**src/rtl/scan_seg_multi_if.sv**
```systemverilog
// Display-register side of the multiplexed 7-segment driver.
// The master drives the value and display options; the slave returns the scan outputs.
interface scan_seg_multi_if #(
  parameter int unsigned N_DIGITS = 8
);
  logic [4*N_DIGITS-1:0] seg_data;
  logic                  mode;
  logic                  blank_lz;
  logic [N_DIGITS-1:0]   dp_mask;
  logic [N_DIGITS-1:0]   blink_mask;
  logic [N_DIGITS-1:0]   seg_en;
  logic [7:0]            seg_out0;
  logic [7:0]            seg_out1;

  modport master (
    output seg_data, mode, blank_lz, dp_mask, blink_mask,
    input  seg_en, seg_out0, seg_out1
  );

  modport slave (
    input  seg_data, mode, blank_lz, dp_mask, blink_mask,
    output seg_en, seg_out0, seg_out1
  );
endinterface

```
**src/rtl/scan_seg_multi.sv**
```systemverilog
// Time-multiplexed 7-segment driver: hex or decimal (sequential double-dabble) display
// with leading-zero blanking, per-digit decimal points and per-digit blink.
module scan_seg_multi #(
  parameter int unsigned N_DIGITS   = 8,
  parameter int unsigned SCAN_DIV   = 100000,
  parameter int unsigned BLINK_HALF = 50000000
) (
  input  logic           clk,
  input  logic           rst,
  scan_seg_multi_if.slave bus
);
  localparam int unsigned BIN_W = 4 * N_DIGITS;
  localparam int unsigned BCD_W = 4 * (N_DIGITS + 2);
  localparam int unsigned IDX_W = $clog2(N_DIGITS);
  localparam int unsigned SC_W  = $clog2(SCAN_DIV);
  localparam int unsigned BK_W  = $clog2(BLINK_HALF);
  localparam int unsigned SH_W  = $clog2(BIN_W);
  localparam int unsigned HALF  = N_DIGITS / 2;

  typedef enum logic [1:0] {IDLE, LOAD, SHIFT, DONE} conv_state_t;

  conv_state_t       state_q, state_d;
  logic [SC_W-1:0]   scan_cnt;
  logic [IDX_W-1:0]  idx;
  logic [BK_W-1:0]   blink_cnt;
  logic              blink_off;
  logic [BIN_W-1:0]  bin_sr;
  logic [BIN_W-1:0]  last_val;
  logic [BCD_W-1:0]  bcd_sh;
  logic [BCD_W-1:0]  bcd_adj;
  logic [BCD_W-1:0]  bcd_next;
  logic [SH_W-1:0]   shift_cnt;
  logic [BIN_W-1:0]  disp_bcd;
  logic              disp_ovf;
  logic              dec_valid;
  logic              need_conv;
  logic              load_en, shift_en, done_en;
  logic              dec_on, ovf_on, upper_nz, blank;
  logic [BIN_W-1:0]  shown;
  logic [3:0]        nib;
  logic [7:0]        glyph;

  function automatic logic [7:0] seg7(input logic [3:0] v);
    case (v)
      4'h0: seg7 = 8'hFC;
      4'h1: seg7 = 8'h60;
      4'h2: seg7 = 8'hDA;
      4'h3: seg7 = 8'hF2;
      4'h4: seg7 = 8'h66;
      4'h5: seg7 = 8'hB6;
      4'h6: seg7 = 8'hBE;
      4'h7: seg7 = 8'hE0;
      4'h8: seg7 = 8'hFE;
      4'h9: seg7 = 8'hF6;
      4'hA: seg7 = 8'hEE;
      4'hB: seg7 = 8'h3E;
      4'hC: seg7 = 8'h9C;
      4'hD: seg7 = 8'h7A;
      4'hE: seg7 = 8'h9E;
      default: seg7 = 8'h8E;
    endcase
  endfunction

  always_ff @(posedge clk or negedge rst) begin
    if (!rst) begin
      scan_cnt <= '0;
      idx      <= '0;
    end else if (scan_cnt == SC_W'(SCAN_DIV - 1)) begin
      scan_cnt <= '0;
      idx      <= (idx == IDX_W'(N_DIGITS - 1)) ? '0 : idx + IDX_W'(1);
    end else begin
      scan_cnt <= scan_cnt + SC_W'(1);
    end
  end

  always_ff @(posedge clk or negedge rst) begin
    if (!rst) begin
      blink_cnt <= '0;
      blink_off <= 1'b0;
    end else if (blink_cnt == BK_W'(BLINK_HALF - 1)) begin
      blink_cnt <= '0;
      blink_off <= ~blink_off;
    end else begin
      blink_cnt <= blink_cnt + BK_W'(1);
    end
  end

  always_ff @(posedge clk or negedge rst) begin
    if (!rst) state_q <= IDLE;
    else      state_q <= state_d;
  end

  always_comb begin
    state_d  = state_q;
    load_en  = 1'b0;
    shift_en = 1'b0;
    done_en  = 1'b0;
    case (state_q)
      IDLE:  if (bus.mode && (need_conv || bus.seg_data != last_val)) state_d = LOAD;
      LOAD:  begin
        load_en = 1'b1;
        state_d = SHIFT;
      end
      SHIFT: begin
        shift_en = 1'b1;
        if (shift_cnt == SH_W'(BIN_W - 1)) state_d = DONE;
      end
      DONE:  begin
        done_en = 1'b1;
        state_d = IDLE;
      end
      default: state_d = IDLE;
    endcase
  end

  // Add-3 correction on every BCD digit, then shift in the next binary MSB.
  always_comb begin
    bcd_adj = bcd_sh;
    for (int unsigned i = 0; i < N_DIGITS + 2; i++) begin
      if (bcd_sh[4*i +: 4] >= 4'd5) bcd_adj[4*i +: 4] = bcd_sh[4*i +: 4] + 4'd3;
    end
    bcd_next = (bcd_adj << 1) | BCD_W'(bin_sr[BIN_W-1]);
  end

  always_ff @(posedge clk or negedge rst) begin
    if (!rst) begin
      bin_sr    <= '0;
      last_val  <= '0;
      bcd_sh    <= '0;
      shift_cnt <= '0;
      disp_bcd  <= '0;
      disp_ovf  <= 1'b0;
      dec_valid <= 1'b0;
      need_conv <= 1'b1;
    end else begin
      if (load_en) begin
        bin_sr    <= bus.seg_data;
        last_val  <= bus.seg_data;
        bcd_sh    <= '0;
        shift_cnt <= '0;
        need_conv <= 1'b0;
      end
      if (shift_en) begin
        bcd_sh    <= bcd_next;
        bin_sr    <= bin_sr << 1;
        shift_cnt <= shift_cnt + SH_W'(1);
      end
      if (done_en) begin
        disp_bcd <= bcd_sh[BIN_W-1:0];
        disp_ovf <= |bcd_sh[BCD_W-1:BIN_W];
      end
      // Leaving decimal mode invalidates the result so re-entry shows hex until a fresh DONE.
      if (!bus.mode) begin
        need_conv <= 1'b1;
        dec_valid <= 1'b0;
      end else if (done_en) begin
        dec_valid <= 1'b1;
      end
    end
  end

  always_comb begin
    dec_on   = bus.mode && dec_valid;
    shown    = dec_on ? disp_bcd : bus.seg_data;
    ovf_on   = dec_on && disp_ovf;
    nib      = shown[4*idx +: 4];
    upper_nz = 1'b0;
    for (int unsigned j = 0; j < N_DIGITS; j++) begin
      if (j >= 32'(idx) && shown[4*j +: 4] != 4'h0) upper_nz = 1'b1;
    end
    blank = bus.blank_lz && !ovf_on && (idx != '0) && !upper_nz;
    if (ovf_on)     glyph = 8'h02;
    else if (blank) glyph = 8'h00;
    else            glyph = seg7(nib);
    glyph = glyph | {7'b0, bus.dp_mask[idx]};
    if (blink_off && bus.blink_mask[idx]) glyph = 8'h00;
  end

  always_ff @(posedge clk or negedge rst) begin
    if (!rst) begin
      bus.seg_en   <= '0;
      bus.seg_out0 <= '0;
      bus.seg_out1 <= '0;
    end else begin
      bus.seg_en <= {{(N_DIGITS-1){1'b0}}, 1'b1} << idx;
      if (idx >= IDX_W'(HALF)) begin
        bus.seg_out0 <= glyph;
        bus.seg_out1 <= 8'h00;
      end else begin
        bus.seg_out0 <= 8'h00;
        bus.seg_out1 <= glyph;
      end
    end
  end
endmodule

```
**src/flat_wrapper.sv**
```systemverilog
// flat-port wrapper written by rule: the top's interface ports become plain ports
module scan_seg_multi_flat 
#(
  parameter int unsigned N_DIGITS   = 8,
  parameter int unsigned SCAN_DIV   = 100000,
  parameter int unsigned BLINK_HALF = 50000000
)
  (clk, rst, bus_seg_data, bus_mode, bus_blank_lz, bus_dp_mask, bus_blink_mask, bus_seg_en, bus_seg_out0, bus_seg_out1);
  scan_seg_multi_if #(.N_DIGITS(N_DIGITS)) bus_i ();
  input  logic clk;
  input  logic rst;
  input wire logic [$bits(bus_i.seg_data)-1:0] bus_seg_data;
  input wire logic [$bits(bus_i.mode)-1:0] bus_mode;
  input wire logic [$bits(bus_i.blank_lz)-1:0] bus_blank_lz;
  input wire logic [$bits(bus_i.dp_mask)-1:0] bus_dp_mask;
  input wire logic [$bits(bus_i.blink_mask)-1:0] bus_blink_mask;
  output wire logic [$bits(bus_i.seg_en)-1:0] bus_seg_en;
  output wire logic [$bits(bus_i.seg_out0)-1:0] bus_seg_out0;
  output wire logic [$bits(bus_i.seg_out1)-1:0] bus_seg_out1;
  assign bus_i.seg_data = bus_seg_data;
  assign bus_i.mode = bus_mode;
  assign bus_i.blank_lz = bus_blank_lz;
  assign bus_i.dp_mask = bus_dp_mask;
  assign bus_i.blink_mask = bus_blink_mask;
  assign bus_seg_en = bus_i.seg_en;
  assign bus_seg_out0 = bus_i.seg_out0;
  assign bus_seg_out1 = bus_i.seg_out1;
  scan_seg_multi #(.N_DIGITS(N_DIGITS), .SCAN_DIV(SCAN_DIV), .BLINK_HALF(BLINK_HALF)) u_core (.clk(clk), .rst(rst), .bus(bus_i));
endmodule
```
**config.mk**
```make
export PLATFORM = asap7
export DESIGN_NAME = scan_seg_multi_flat
export DESIGN_NICKNAME = d
export VERILOG_FILES = /design/src/rtl/scan_seg_multi_if.sv /design/src/rtl/scan_seg_multi.sv /design/src/flat_wrapper.sv
export SDC_FILE = /design/constraint.sdc
export NUM_CORES = 1
export LEC_CHECK = 0
export BUFFER_PORTS_ARGS = -buffer_cell BUFx2_ASAP7_75t_R
export CAP_MARGIN = 20
export CORE_UTILIZATION = 42
export CORNER = TC
export DETAILED_ROUTE_END_ITERATION = 16
export GPL_ROUTABILITY_DRIVEN = 0
export GPL_TIMING_DRIVEN = 0
export PLACE_DENSITY = 0.65
export SKIP_CTS_REPAIR_TIMING = 1
export SLEW_MARGIN = 10
export SYNTH_ARGS = -nofsm -noshare
export SYNTH_HDL_FRONTEND = slang
export SYNTH_SLANG_ARGS = --single-unit
```
**constraint.sdc**
```tcl
# times in ps, capacitances in fF
create_clock -name clk -period 619 [get_ports clk]
set_input_delay 123.8 -clock clk [delete_from_list [all_inputs] [get_ports clk]]
set_output_delay 123.8 -clock clk [all_outputs]
set_load 2 [all_outputs]
```
**asap7_excerpts/config.mk**
```make
# Some lines of asap7/config.mk
# A value set with ?= is a default, which the design's own settings replace.
export DONT_USE_CELLS          = *x1p*_ASAP7* *xp*_ASAP7*
export DONT_USE_CELLS          += SDF* ICG*
export PLACE_DENSITY ?= 0.60
export MIN_ROUTING_LAYER       ?= M2
export MIN_CLK_ROUTING_LAYER   ?= M4
export MAX_ROUTING_LAYER       ?= M7
```
**asap7_excerpts/tech.lef**
```lef
# Some lines of asap7/lef/asap7_tech_1x_201209.lef
LAYER M1
  TYPE ROUTING ;
  DIRECTION VERTICAL ;
  PITCH 0.036 ;
  WIDTH 0.018 ;
END M1
LAYER M2
  TYPE ROUTING ;
  DIRECTION HORIZONTAL ;
  WIDTH 0.018 ;
  PITCH 0.045 0.036 ;
END M2
LAYER M3
  TYPE ROUTING ;
  DIRECTION VERTICAL ;
  PITCH 0.036 ;
  WIDTH 0.018 ;
END M3
LAYER M4
  TYPE ROUTING ;
  DIRECTION HORIZONTAL ;
  PITCH 0.048 ;
  WIDTH 0.024 ;
END M4
LAYER M5
  TYPE ROUTING ;
  DIRECTION VERTICAL ;
  PITCH 0.048 ;
  WIDTH 0.024 ;
END M5
LAYER M6
  TYPE ROUTING ;
  DIRECTION HORIZONTAL ;
  PITCH 0.064 ;
  WIDTH 0.032 ;
END M6
LAYER M7
  TYPE ROUTING ;
  DIRECTION VERTICAL ;
  PITCH 0.064 ;
  WIDTH 0.032 ;
  TYPE ROUTING ;
  DIRECTION VERTICAL ;
END M7
# Some lines of asap7/lef/asap7sc7p5t_28_R_1x_220121a.lef
SITE asap7sc7p5t
  CLASS CORE ;
  SIZE 0.054 BY 0.270 ;
END asap7sc7p5t
```
**asap7_excerpts/setRC.tcl**
```tcl
# Some lines of asap7/setRC.tcl
# Resistance in kohm and capacitance in fF, per um of wire. Final timing uses extracted values instead.
set_layer_rc -layer M2 -resistance 4.62311E-02 -capacitance 1.84542E-01
set_layer_rc -layer M3 -resistance 3.63251E-02 -capacitance 1.53955E-01
set_layer_rc -layer M4 -resistance 2.03083E-02 -capacitance 1.89434E-01
set_layer_rc -layer M5 -resistance 1.93005E-02 -capacitance 1.71593E-01
set_layer_rc -layer M6 -resistance 1.18619E-02 -capacitance 1.76146E-01
set_layer_rc -layer M7 -resistance 1.25311E-02 -capacitance 1.47030E-01
set_wire_rc -signal -resistance 3.23151E-02 -capacitance 1.73323E-01
set_wire_rc -clock -resistance 5.13971E-02 -capacitance 1.44549E-01
```
**asap7_excerpts/cells.lib**
```liberty
/* Parts of the Liberty data used for synthesis and timing (excerpt, values as in the source). It
   holds, for a selection of cell families, the type with the most total area after synthesis (run
   1). Some cells of the worst setup path after layout (run 1) are included. Some of that path's
   arcs have their delay table, in full. All files have the units and conditions of the first.
   Everything else is left out. */
/* asap7/lib/NLDM/asap7sc7p5t_AO_RVT_TT_nldm_211120.lib.gz */
library (asap7sc7p5t_AO_RVT_TT_nldm_211120) {
  delay_model : table_lookup;
  capacitive_load_unit (1,ff);
  leakage_power_unit : "1pW";
  time_unit : "1ps";
  voltage_unit : "1V";
  nom_temperature : 25;
  nom_voltage : 0.7;
  operating_conditions (PVT_0P7V_25C) {
    process : 1;
    temperature : 25;
    voltage : 0.7;
  }
  cell (AO21x1_ASAP7_75t_R) {
    area : 0.08748;
    leakage_power () {
      value : 121.333;
    }
    pin (Y) {
      direction : output;
      function : "(A1 * A2) + (B)";
    }
    pin (A1) {
      direction : input;
      capacitance : 0.556025;
    }
    pin (A2) {
      direction : input;
      capacitance : 0.57002;
    }
    pin (B) {
      direction : input;
      capacitance : 0.570737;
    }
  }
}
/* asap7/lib/NLDM/asap7sc7p5t_SEQ_RVT_TT_nldm_220123.lib */
library (asap7sc7p5t_SEQ_RVT_TT_nldm_220123) {
  lu_table_template (delay_template_7x7) {
    variable_1 : input_net_transition;
    variable_2 : total_output_net_capacitance;
  }
  cell (DFFASRHQNx1_ASAP7_75t_R) {
    area : 0.37908;
    leakage_power () {
      value : 288.555;
    }
    pin (QN) {
      direction : output;
      function : "IQN";
      timing () {
        related_pin : "CLK";
        timing_sense : non_unate;
        timing_type : rising_edge;
        cell_fall (delay_template_7x7) {
          index_1 ("5, 10, 20, 40, 80, 160, 320");
          index_2 ("0.72, 1.44, 2.88, 5.76, 11.52, 23.04, 46.08");
          values ( \
            "52.3163, 58.133, 67.2161, 80.6453, 102.26, 141.037, 216.121", \
            "54.0278, 59.8579, 68.9454, 82.3745, 103.994, 142.767, 217.848", \
            "57.3852, 63.2169, 72.3062, 85.7377, 107.359, 146.133, 221.215", \
            "63.0432, 68.8819, 77.9739, 91.4094, 113.046, 151.79, 226.828", \
            "71.2421, 77.1001, 86.1947, 99.6339, 121.274, 160.028, 235.072", \
            "82.509, 88.3227, 97.4044, 110.844, 132.466, 171.227, 246.26", \
            "97.6352, 103.419, 112.47, 125.896, 147.549, 186.348, 261.403" \
          );
        }
      }
    }
    pin (CLK) {
      direction : input;
      capacitance : 0.462899;
    }
    pin (D) {
      direction : input;
      capacitance : 0.561679;
    }
    pin (RESETN) {
      direction : input;
      capacitance : 0.73979;
    }
    pin (SETN) {
      direction : input;
      capacitance : 1.07945;
    }
    ff (IQN,IQNN) {
      clear : "!SETN";
      clocked_on : "CLK";
      next_state : "!D";
      preset : "!RESETN";
    }
  }
}
/* asap7/lib/NLDM/asap7sc7p5t_SIMPLE_RVT_TT_nldm_211120.lib.gz */
library (asap7sc7p5t_SIMPLE_RVT_TT_nldm_211120) {
  lu_table_template (delay_template_7x7_x1) {
    variable_1 : input_net_transition;
    variable_2 : total_output_net_capacitance;
  }
  cell (AND3x1_ASAP7_75t_R) {
    area : 0.08748;
    leakage_power () {
      value : 100.76;
    }
    pin (Y) {
      direction : output;
      function : "(A * B * C)";
    }
    pin (A) {
      direction : input;
      capacitance : 0.589755;
    }
    pin (B) {
      direction : input;
      capacitance : 0.553015;
    }
    pin (C) {
      direction : input;
      capacitance : 0.55229;
    }
  }
  cell (OR4x1_ASAP7_75t_R) {
    area : 0.10206;
    pin (Y) {
      direction : output;
      function : "(A) + (B) + (C) + (D)";
      timing () {
        related_pin : "D";
        timing_sense : positive_unate;
        timing_type : combinational;
        cell_fall (delay_template_7x7_x1) {
          index_1 ("5, 10, 20, 40, 80, 160, 320");
          index_2 ("0.72, 1.44, 2.88, 5.76, 11.52, 23.04, 46.08");
          values ( \
            "36.674, 40.7448, 47.3437, 58.3922, 78.1093, 115.792, 190.54", \
            "37.6846, 41.7428, 48.3407, 59.393, 79.099, 116.809, 191.546", \
            "39.549, 43.6281, 50.2253, 61.2706, 80.98, 118.685, 193.412", \
            "42.9612, 47.0284, 53.5922, 64.6341, 84.3385, 122.039, 196.768", \
            "47.8582, 52.0525, 58.8766, 70.0989, 89.9795, 127.712, 202.461", \
            "54.7942, 59.236, 66.3184, 77.8726, 98.0583, 136.125, 210.858", \
            "65.7483, 70.5089, 78.165, 90.1969, 110.737, 148.931, 224.166" \
          );
        }
      }
    }
    pin (A) {
      direction : input;
      capacitance : 0.596175;
    }
    pin (B) {
      direction : input;
      capacitance : 0.551855;
    }
    pin (C) {
      direction : input;
      capacitance : 0.547777;
    }
    pin (D) {
      direction : input;
      capacitance : 0.567232;
    }
  }
}
```
# Cells and area after synthesis (run 1), for the excerpt's cell types
synth_cell_usage:
  columns: ["cell_type", "n", "total_area_um2"]
  rows:
  - ["DFFASRHQNx1", 217, 82.260]
  - ["AO21x1", 132, 11.547]
  - ["AND3x1", 89, 7.786]
  - ["OR4x1", 23, 2.347]
  - ["types not in the excerpt (27)", 768, 72.302]
  - ["total", 1229, 176.243]

# Cell delays on the worst setup path of the routed design (run 1)
# Loads are pin plus wire capacitance. Wire resistance can move a delay away from a plain table lookup.
layout_path_start:
  kind: "reg-to-reg"
  launch_clk_at_ps: 100.6
layout_path_arcs:
  columns: ["cell_type", "pins", "edges", "wire_delay_in_ps", "in_slew_ps", "fanout", "load_cap_fF", "cell_delay_ps"]
  rows:
  - ["DFFASRHQNx1", "CLK to QN", "rise to fall", 0.0, 15.5, 5, 4.14, 76.4]
  - ["OR5x1", "E to Y", "fall to fall", 0.4, 48.3, 5, 4.73, 71.9]
  - ["OR3x1", "C to Y", "fall to fall", 0.4, 46.5, 4, 3.21, 46.3]
  - ["OR4x1", "D to Y", "fall to fall", 0.5, 30.1, 4, 3.61, 54.5]
  - ["OR3x1", "C to Y", "fall to fall", 0.6, 35.4, 3, 1.98, 39.8]
  - ["OR2x2", "B to Y", "fall to fall", 0.0, 21.4, 3, 2.94, 31.2]
  - ["OR4x1", "D to Y", "fall to fall", 0.3, 16.7, 2, 1.67, 44.0]
  - ["XOR2x2", "B to Y", "fall to rise", 0.1, 21.3, 1, 0.55, 35.8]
  - ["AND2x2", "B to Y", "rise to rise", 0.0, 8.9, 1, 0.61, 18.6]
layout_capture:
  t_arrival_ps: 521.4
  required_ps: 701.1
  setup_slack_ps: 179.7

==> reports/qor.yml, run 1 <==
cts:
  clock-sinks: 217
  cts_buffers: 28
  clk_latency_ps: 102
  cts_tree: "done"
  cts.path.max_buffers: 3
  htreeDepth: 1
  clkTransAtPathRegs_ps: 16
  root_buffer: "BUFx4"
routing:
  m2Wirelength_mm: 1.518
  first_pass_iters: 4
  vias_per_cell: 7.465
  route.antenna.remaining_nets: 0
  wl_mm: 4.042
  route.m3.wl_mm: 2.032
  wl_m4_um: 378
  first_iter_violations: 352
  vias: 12847
  drc: 0
  wl_per_cell_um: 2.349
synthesis:
  avgSynthCellArea_um2: 0.1434
  synth.distinct_cells: 31
  ys_warn_count: 1
  yosysSeqAreaShare_pct: 46.67
  synth_cells: 1229
  netlist_area_um2: 176.2
  ys_ff_latch: 217
setup_path:
  r2r-start: "u_core.scan_cnt[0]$_DFF_PN0_"
  crit_required_ps: 701
  worstSetupEndpointType: "flop"
  critPathMaxFanout: 5
  slowest_delay_ps: 76
  worstPathCellList: "OR5x1 > OR3x1 > OR4x1 > OR3x1 > OR2x2 > OR4x1 > XOR2x2 > AND2x2"
  worstRegToRegCells: 8
  criticalPathCategory: "reg2reg"
  r2r-end: "u_core.scan_cnt[16]$_DFF_PN0_"
  arrival_ps: 521
  critPathSlowestCell: "DFFASRHQNx1"
  cp-start-kind: "flop"
  r2r_setup_slack_ps: 180
layout:
  fin_area_um2: 204.5
  instances_no_fill: 1721
  syn_to_final_growth_pct: 16.02
  n_antenna_cell: 0
  nets: 1604
  final_cell_mix: "DFFASRHQNx1, TIEHIx1, INVx1"
  drive_gt1_share_pct: 24.19
  fin_util_pct: 49.47
placed_design:
  post-place-cells: 1672
  dpl_cell_area_um2: 196.5
  io_buffer_count: 75
  dp_hpwl_mm: 2.990
  pre_cts_ws_ps: 158.1
run_status:
  status: "complete, no violations"
sta:
  post-route-period-util_pct: 70.97
  fin_skew_ps: 8.140
  min_period_ps: 439.3
  setup_viol: 0
  maxSlewHeadroom_pct: 42.82
  hold_viol: 0
  rsz0062_at_grt: "no"
  setup_slack_ps: 179.7
  worst_slew_pin_slew_ps: 183.0
  drv_slew: 0
  max_freq_mhz: 2276
floorplanning:
  ios: 76
  start_util_pct: 42.64
  dieHeight_um: 22.48
  die_area_um2: 505.5
  die_w_um: 22.48
  row_count: 75
  core_um2: 413.3
pwr:
  powerDensity_nw_per_um2: 8595
  finalPower_w: 0.001757
  power_leakage_nw: 140.1
  vdd_drop_max_uv: 3049
global_routing:
  grt_max_degree: 95
  grt_overflow: 0
  grt_pass1_vias: 11290
  grt_pass1_wl_mm: 6.183
  grt_usage_pct: 9.474
run:
  maxCapViolCount: 0
min_path:
  hp-class: "in2async"
routing by layer:
layer | share of wire, % | track usage [%]
M2 | 38 | 22.90
M3 | 50 | 19.52
M4 | 9.4 | 1.843
M5 | 2.8 | 1.986
M6 | 0 | 0
M7 | 0 | 0
worst max-delay path by stage:
| stage | depth (start not counted) | slack [ps] | start | endpoint |
|---|---|---|---|---|
| finish | 8 | 180 | u_core.scan_cnt[0]$_DFF_PN0_ | u_core.scan_cnt[16]$_DFF_PN0_ |
| global route | 8 | 173 | u_core.scan_cnt[0]$_DFF_PN0_ | u_core.scan_cnt[16]$_DFF_PN0_ |
| CTS | 8 | 183 | u_core.scan_cnt[0]$_DFF_PN0_ | u_core.scan_cnt[16]$_DFF_PN0_ |
| detailed placement | 10 | 158 | bus_mode | u_core.bus.seg_out0[7]$_DFF_PN0_ |
| global placement | 1 | -66 | rst | u_core.need_conv$_DFFE_PN1P_ |
| floorplan | 8 | 205 | u_core.scan_cnt[0]$_DFF_PN0_ | u_core.scan_cnt[16]$_DFF_PN0_ |
power by group:
group          switching [W]  total [W]  internal [W]
Clock               0.000151   0.000394      0.000243
Combinational       0.000380   0.000719      0.000338
Sequential          0.000106   0.000645      0.000539
area by class of cell:
cell class	instances	area, µm²
Clock buffer	48	7.873
Inverter	170	7.436
Sequential cell	217	82.26
Fill cell	2094	208.9
Tap cell	150	4.374
Buffer	79	5.759
Clock inverter	1	0.08748
Tie cell	217	9.492
Multi-Input combinational cell	762	80.74
Timing Repair Buffer	77	6.444
flip-flops by register name, indices dropped and copies added, names as in the netlist, 3 cells and up:
register	flops
u_core.bus.seg_out1	8
u_core.shift_cnt	5
u_core.bin_sr	32
u_core.idx	3
u_core.blink_cnt	26
u_core.bus.seg_en	8
u_core.scan_cnt	17
u_core.bcd_sh	40
u_core.bus.seg_out0	8
u_core.last_val	32
u_core.disp_bcd	32
logic make-up after synthesis:
group / share of synthesized area (%)
compound gates: 23.24
flops: 46.67
other cells: 0.02482
xor+xnor: 5.005
fa+ha+maj: 0.07445
buf+inv: 7.487
simple gates: 17.50
synthesized netlist by cell type, drive strengths merged:
cell type / n / area, µm²
AND2: 41 / 3.587
AND3: 89 / 7.786
AND4: 20 / 2.041
AND5: 2 / 0.2333
AO21: 132 / 11.55
AO211: 1 / 0.2333
AO22: 28 / 3.674
AO221: 42 / 6.124
AO32: 23 / 2.683
AOI21: 30 / 3.499
AOI211: 1 / 0.1750
AOI22: 10 / 1.458
AOI221: 7 / 1.429
BUF: 79 / 5.759
DFFASRHQN: 217 / 82.26
INV: 170 / 7.436
MAJ: 1 / 0.1312
NAND2: 71 / 6.211
NOR2: 50 / 4.374
OA21: 45 / 4.593
OA211: 19 / 2.216
OA222: 1 / 0.1750
OAI21: 22 / 2.566
OAI22: 4 / 0.5832
OR2: 12 / 1.050
OR3: 22 / 1.925
OR4: 23 / 2.347
OR5: 11 / 1.283
TIEHI: 1 / 0.04374
XNOR2: 36 / 5.774
XOR2: 19 / 3.047
critical path: cells and delay by family, from the launching register on:
family / cells / cell delay (ps)
simple gates: 7 / 306
flops: 1 / 76
xor+xnor: 1 / 36
per-stage QoR:
stage	setup TNS (ps)	hold slack [ps]
2_1_floorplan	0	57.24
3_3_place_gp	-66.41	58.97
3_5_place_dp	0	60.30
4_1_cts	0	23.53
5_1_grt	0	18.92
6_report	0	28.01
(Power assumes the default switching activity.)
==> run 2: changes to the inputs <==
Clock period 619 ps to 430 ps, I/O delays scaled along.
==> reports/qor.yml, run 2 (synthesis gave the netlist of run 1 again) <==
setup_path:
  cp-endpoint: "u_core.bus.seg_out0[7]$_DFF_PN0_"
  worstRegToRegCells: 11  # +3
  critPathLaunch: "u_core.dec_valid$_DFFE_PN0P_"
  cp-start-kind: "flop"
  critPathMaxFanout: 10  # +5
  worstSetupEndpointType: "flop"
  r2r_setup_slack_ps: 12  # -167 ps
  criticalPathCategory: "reg2reg"
  r2r-start: "u_core.dec_valid$_DFFE_PN0P_"
  r2r-end: "u_core.bus.seg_out0[7]$_DFF_PN0_"
  crit_required_ps: 510  # -191 ps
  arrival_ps: 498  # -24 ps
cts:
  clk_latency_ps: 102  # about the same
  clock-sinks: 217  # unchanged
  clkTransAtPathRegs_ps: 15  # about the same
  root_buffer: "BUFx4"
  cts_tree: "done"
  cts_buffers: 28  # unchanged
  htreeDepth: 1  # unchanged
  cts.path.max_buffers: 3  # unchanged
floorplanning:
  die_area_um2: 505.5  # unchanged
  die_w_um: 22.48  # unchanged
  dieHeight_um: 22.48  # unchanged
  core_um2: 413.3  # unchanged
  start_util_pct: 42.64  # unchanged
  ios: 76  # unchanged
  row_count: 75  # unchanged
global_routing:
  grt_overflow: 0  # unchanged
  grt_max_degree: 95  # unchanged
  grt_pass1_wl_mm: 6.183  # unchanged
  grt_usage_pct: 9.474  # unchanged
  grt_pass1_vias: 11290  # unchanged
routing:
  drc: 0  # unchanged
  wl_mm: 4.051  # +0.22%
  vias_per_cell: 7.518  # +0.72%
  first_iter_violations: 306  # -13%
  vias: 12984  # +1.1%
  wl_per_cell_um: 2.346  # -0.13%
  route.antenna.remaining_nets: 0  # unchanged
  first_pass_iters: 4  # unchanged
pwr:
  powerDensity_nw_per_um2: 12340  # +44%
  seq_power_share_pct: 36.7  # about the same
  p_sw_share_pct: 36.26  # about the same
  power_frac_clock_pct: 22.4  # about the same
  power_leakage_nw: 141.0  # +0.70%
  p_int_w: 0.001613  # +44%
  p_comb_share_pct: 40.9  # about the same
  vdd_drop_max_uv: 4382  # +44%
  p_sw_w: 0.0009178  # +44%
placed_design:
  io_buffer_count: 75  # unchanged
  pre_cts_ws_ps: -1.699  # -159.8 ps
  dp_hpwl_mm: 2.990  # unchanged
layout:
  nFillCells: 2089  # -0.24%
  largest_reg_flops: 40  # unchanged
  syn_to_final_growth_pct: 16.34
  nets: 1610  # +0.37%
  n_antenna_cell: 0  # unchanged
  regMostFlops: "u_core.bcd_sh"
  fin_util_pct: 49.60  # +0.14 points
  final_cell_mix: "DFFASRHQNx1, TIEHIx1, INVx1"
  drive_gt1_share_pct: 24.54  # +0.35 points
sta:
  hold_viol: 0  # unchanged
  setup_viol: 0  # unchanged
  worst_slew_pin_slew_ps: 196.8  # +13.84 ps
  max_freq_mhz: 2394  # +5.2%
  setup_slack_ps: 12.23  # -167.5 ps
  fin_skew_ps: 7.941  # -0.1991 ps
  rsz0062_at_grt: "no"
  whs_ps: 16.79  # -11.23 ps
  drv_slew: 0  # unchanged
  maxSlewHeadroom_pct: 38.50  # -4.3 points
  post-route-period-util_pct: 97.15  # +26 points
  min_period_ps: 417.8  # -21.55 ps
min_path:
  hp-class: "in2reg"
  min_from: "bus_seg_data[15]"
run_status:
  status: "complete, no violations"
run:
  maxCapViolCount: 0  # unchanged
[run 2: stage by stage]
step	cell area [µm²]	setup TNS (ps)	cells	power (W)
2_1_floorplan	185.7	0	1445	0.001782
3_3_place_gp	195.5	-9398	1670	0.001954
3_5_place_dp	196.5	-1.699	1672	0.001963
4_1_cts	204.5	-5.817	1721	0.002529
5_1_grt	205.0	0	1727	0.002619
6_report	205.0	0	1727	0.002531
[run 2: cell type report]
| class | count | area, µm² | area share (%) |
|---|---|---|---|
| buffer | 79 | 5.788 | 2.823 |
| clock buffer | 48 | 7.873 | 3.840 |
| clock inverter | 1 | 0.08748 | 0.04267 |
| inverter | 170 | 7.436 | 3.627 |
| multi-input combinational | 762 | 80.80 | 39.41 |
| sequential | 217 | 82.26 | 40.12 |
| tap | 150 | 4.374 | 2.133 |
| tie | 217 | 9.492 | 4.629 |
| timing repair buffer | 83 | 6.926 | 3.378 |
[run 2: worst min path at each step]
stage                                            end  slack, ps  cells past startpoint
CTS                 u_core.bus.seg_out0[7]$_DFF_PN0_        -14                      1
finish               u_core.last_val[15]$_DFFE_PN0P_         17                      2
floorplan               u_core.scan_cnt[0]$_DFF_PN0_         57                      0
global placement       u_core.blink_cnt[0]$_DFF_PN0_         59                      0
global route          u_core.last_val[0]$_DFFE_PN0P_         10                      2
detailed placement      u_core.scan_cnt[0]$_DFF_PN0_         60                      0
[run 2: per-layer routing]
layer  GRT usage, %  part of all wire (%)  vias up  wire length [µm]
M1                -                     -     4707                 -
M2            22.90                    38     7410              1521
M3            19.52                    50      769              2042
M4            1.843                   9.2       98               372
M5            1.986                   2.8        0               115
M6                0                     0        0                 0
M7                0                     0        -                 0
[run 2: critical path, cell delays in order (launching register included)]
cell	delay [ps]
DFFASRHQNx1	55
BUFx2	32
INVx1	25
BUFx2	38
BUFx3	34
AND3x1	28
AO21x1	19
AOI221x1	23
AO22x1	53
OA211x2	39
AOI211x1	19
AND2x2	24
[run 2: power groups by stage]
stage               sequential [W]  clock [W]  combinational (W)
floorplan                 0.000913          0           0.000869
detailed placement        0.000938          0            0.00103
global route              0.000941   0.000595            0.00108
CTS                       0.000927   0.000573            0.00103
finish                    0.000929   0.000567            0.00104
global placement          0.000939          0            0.00101
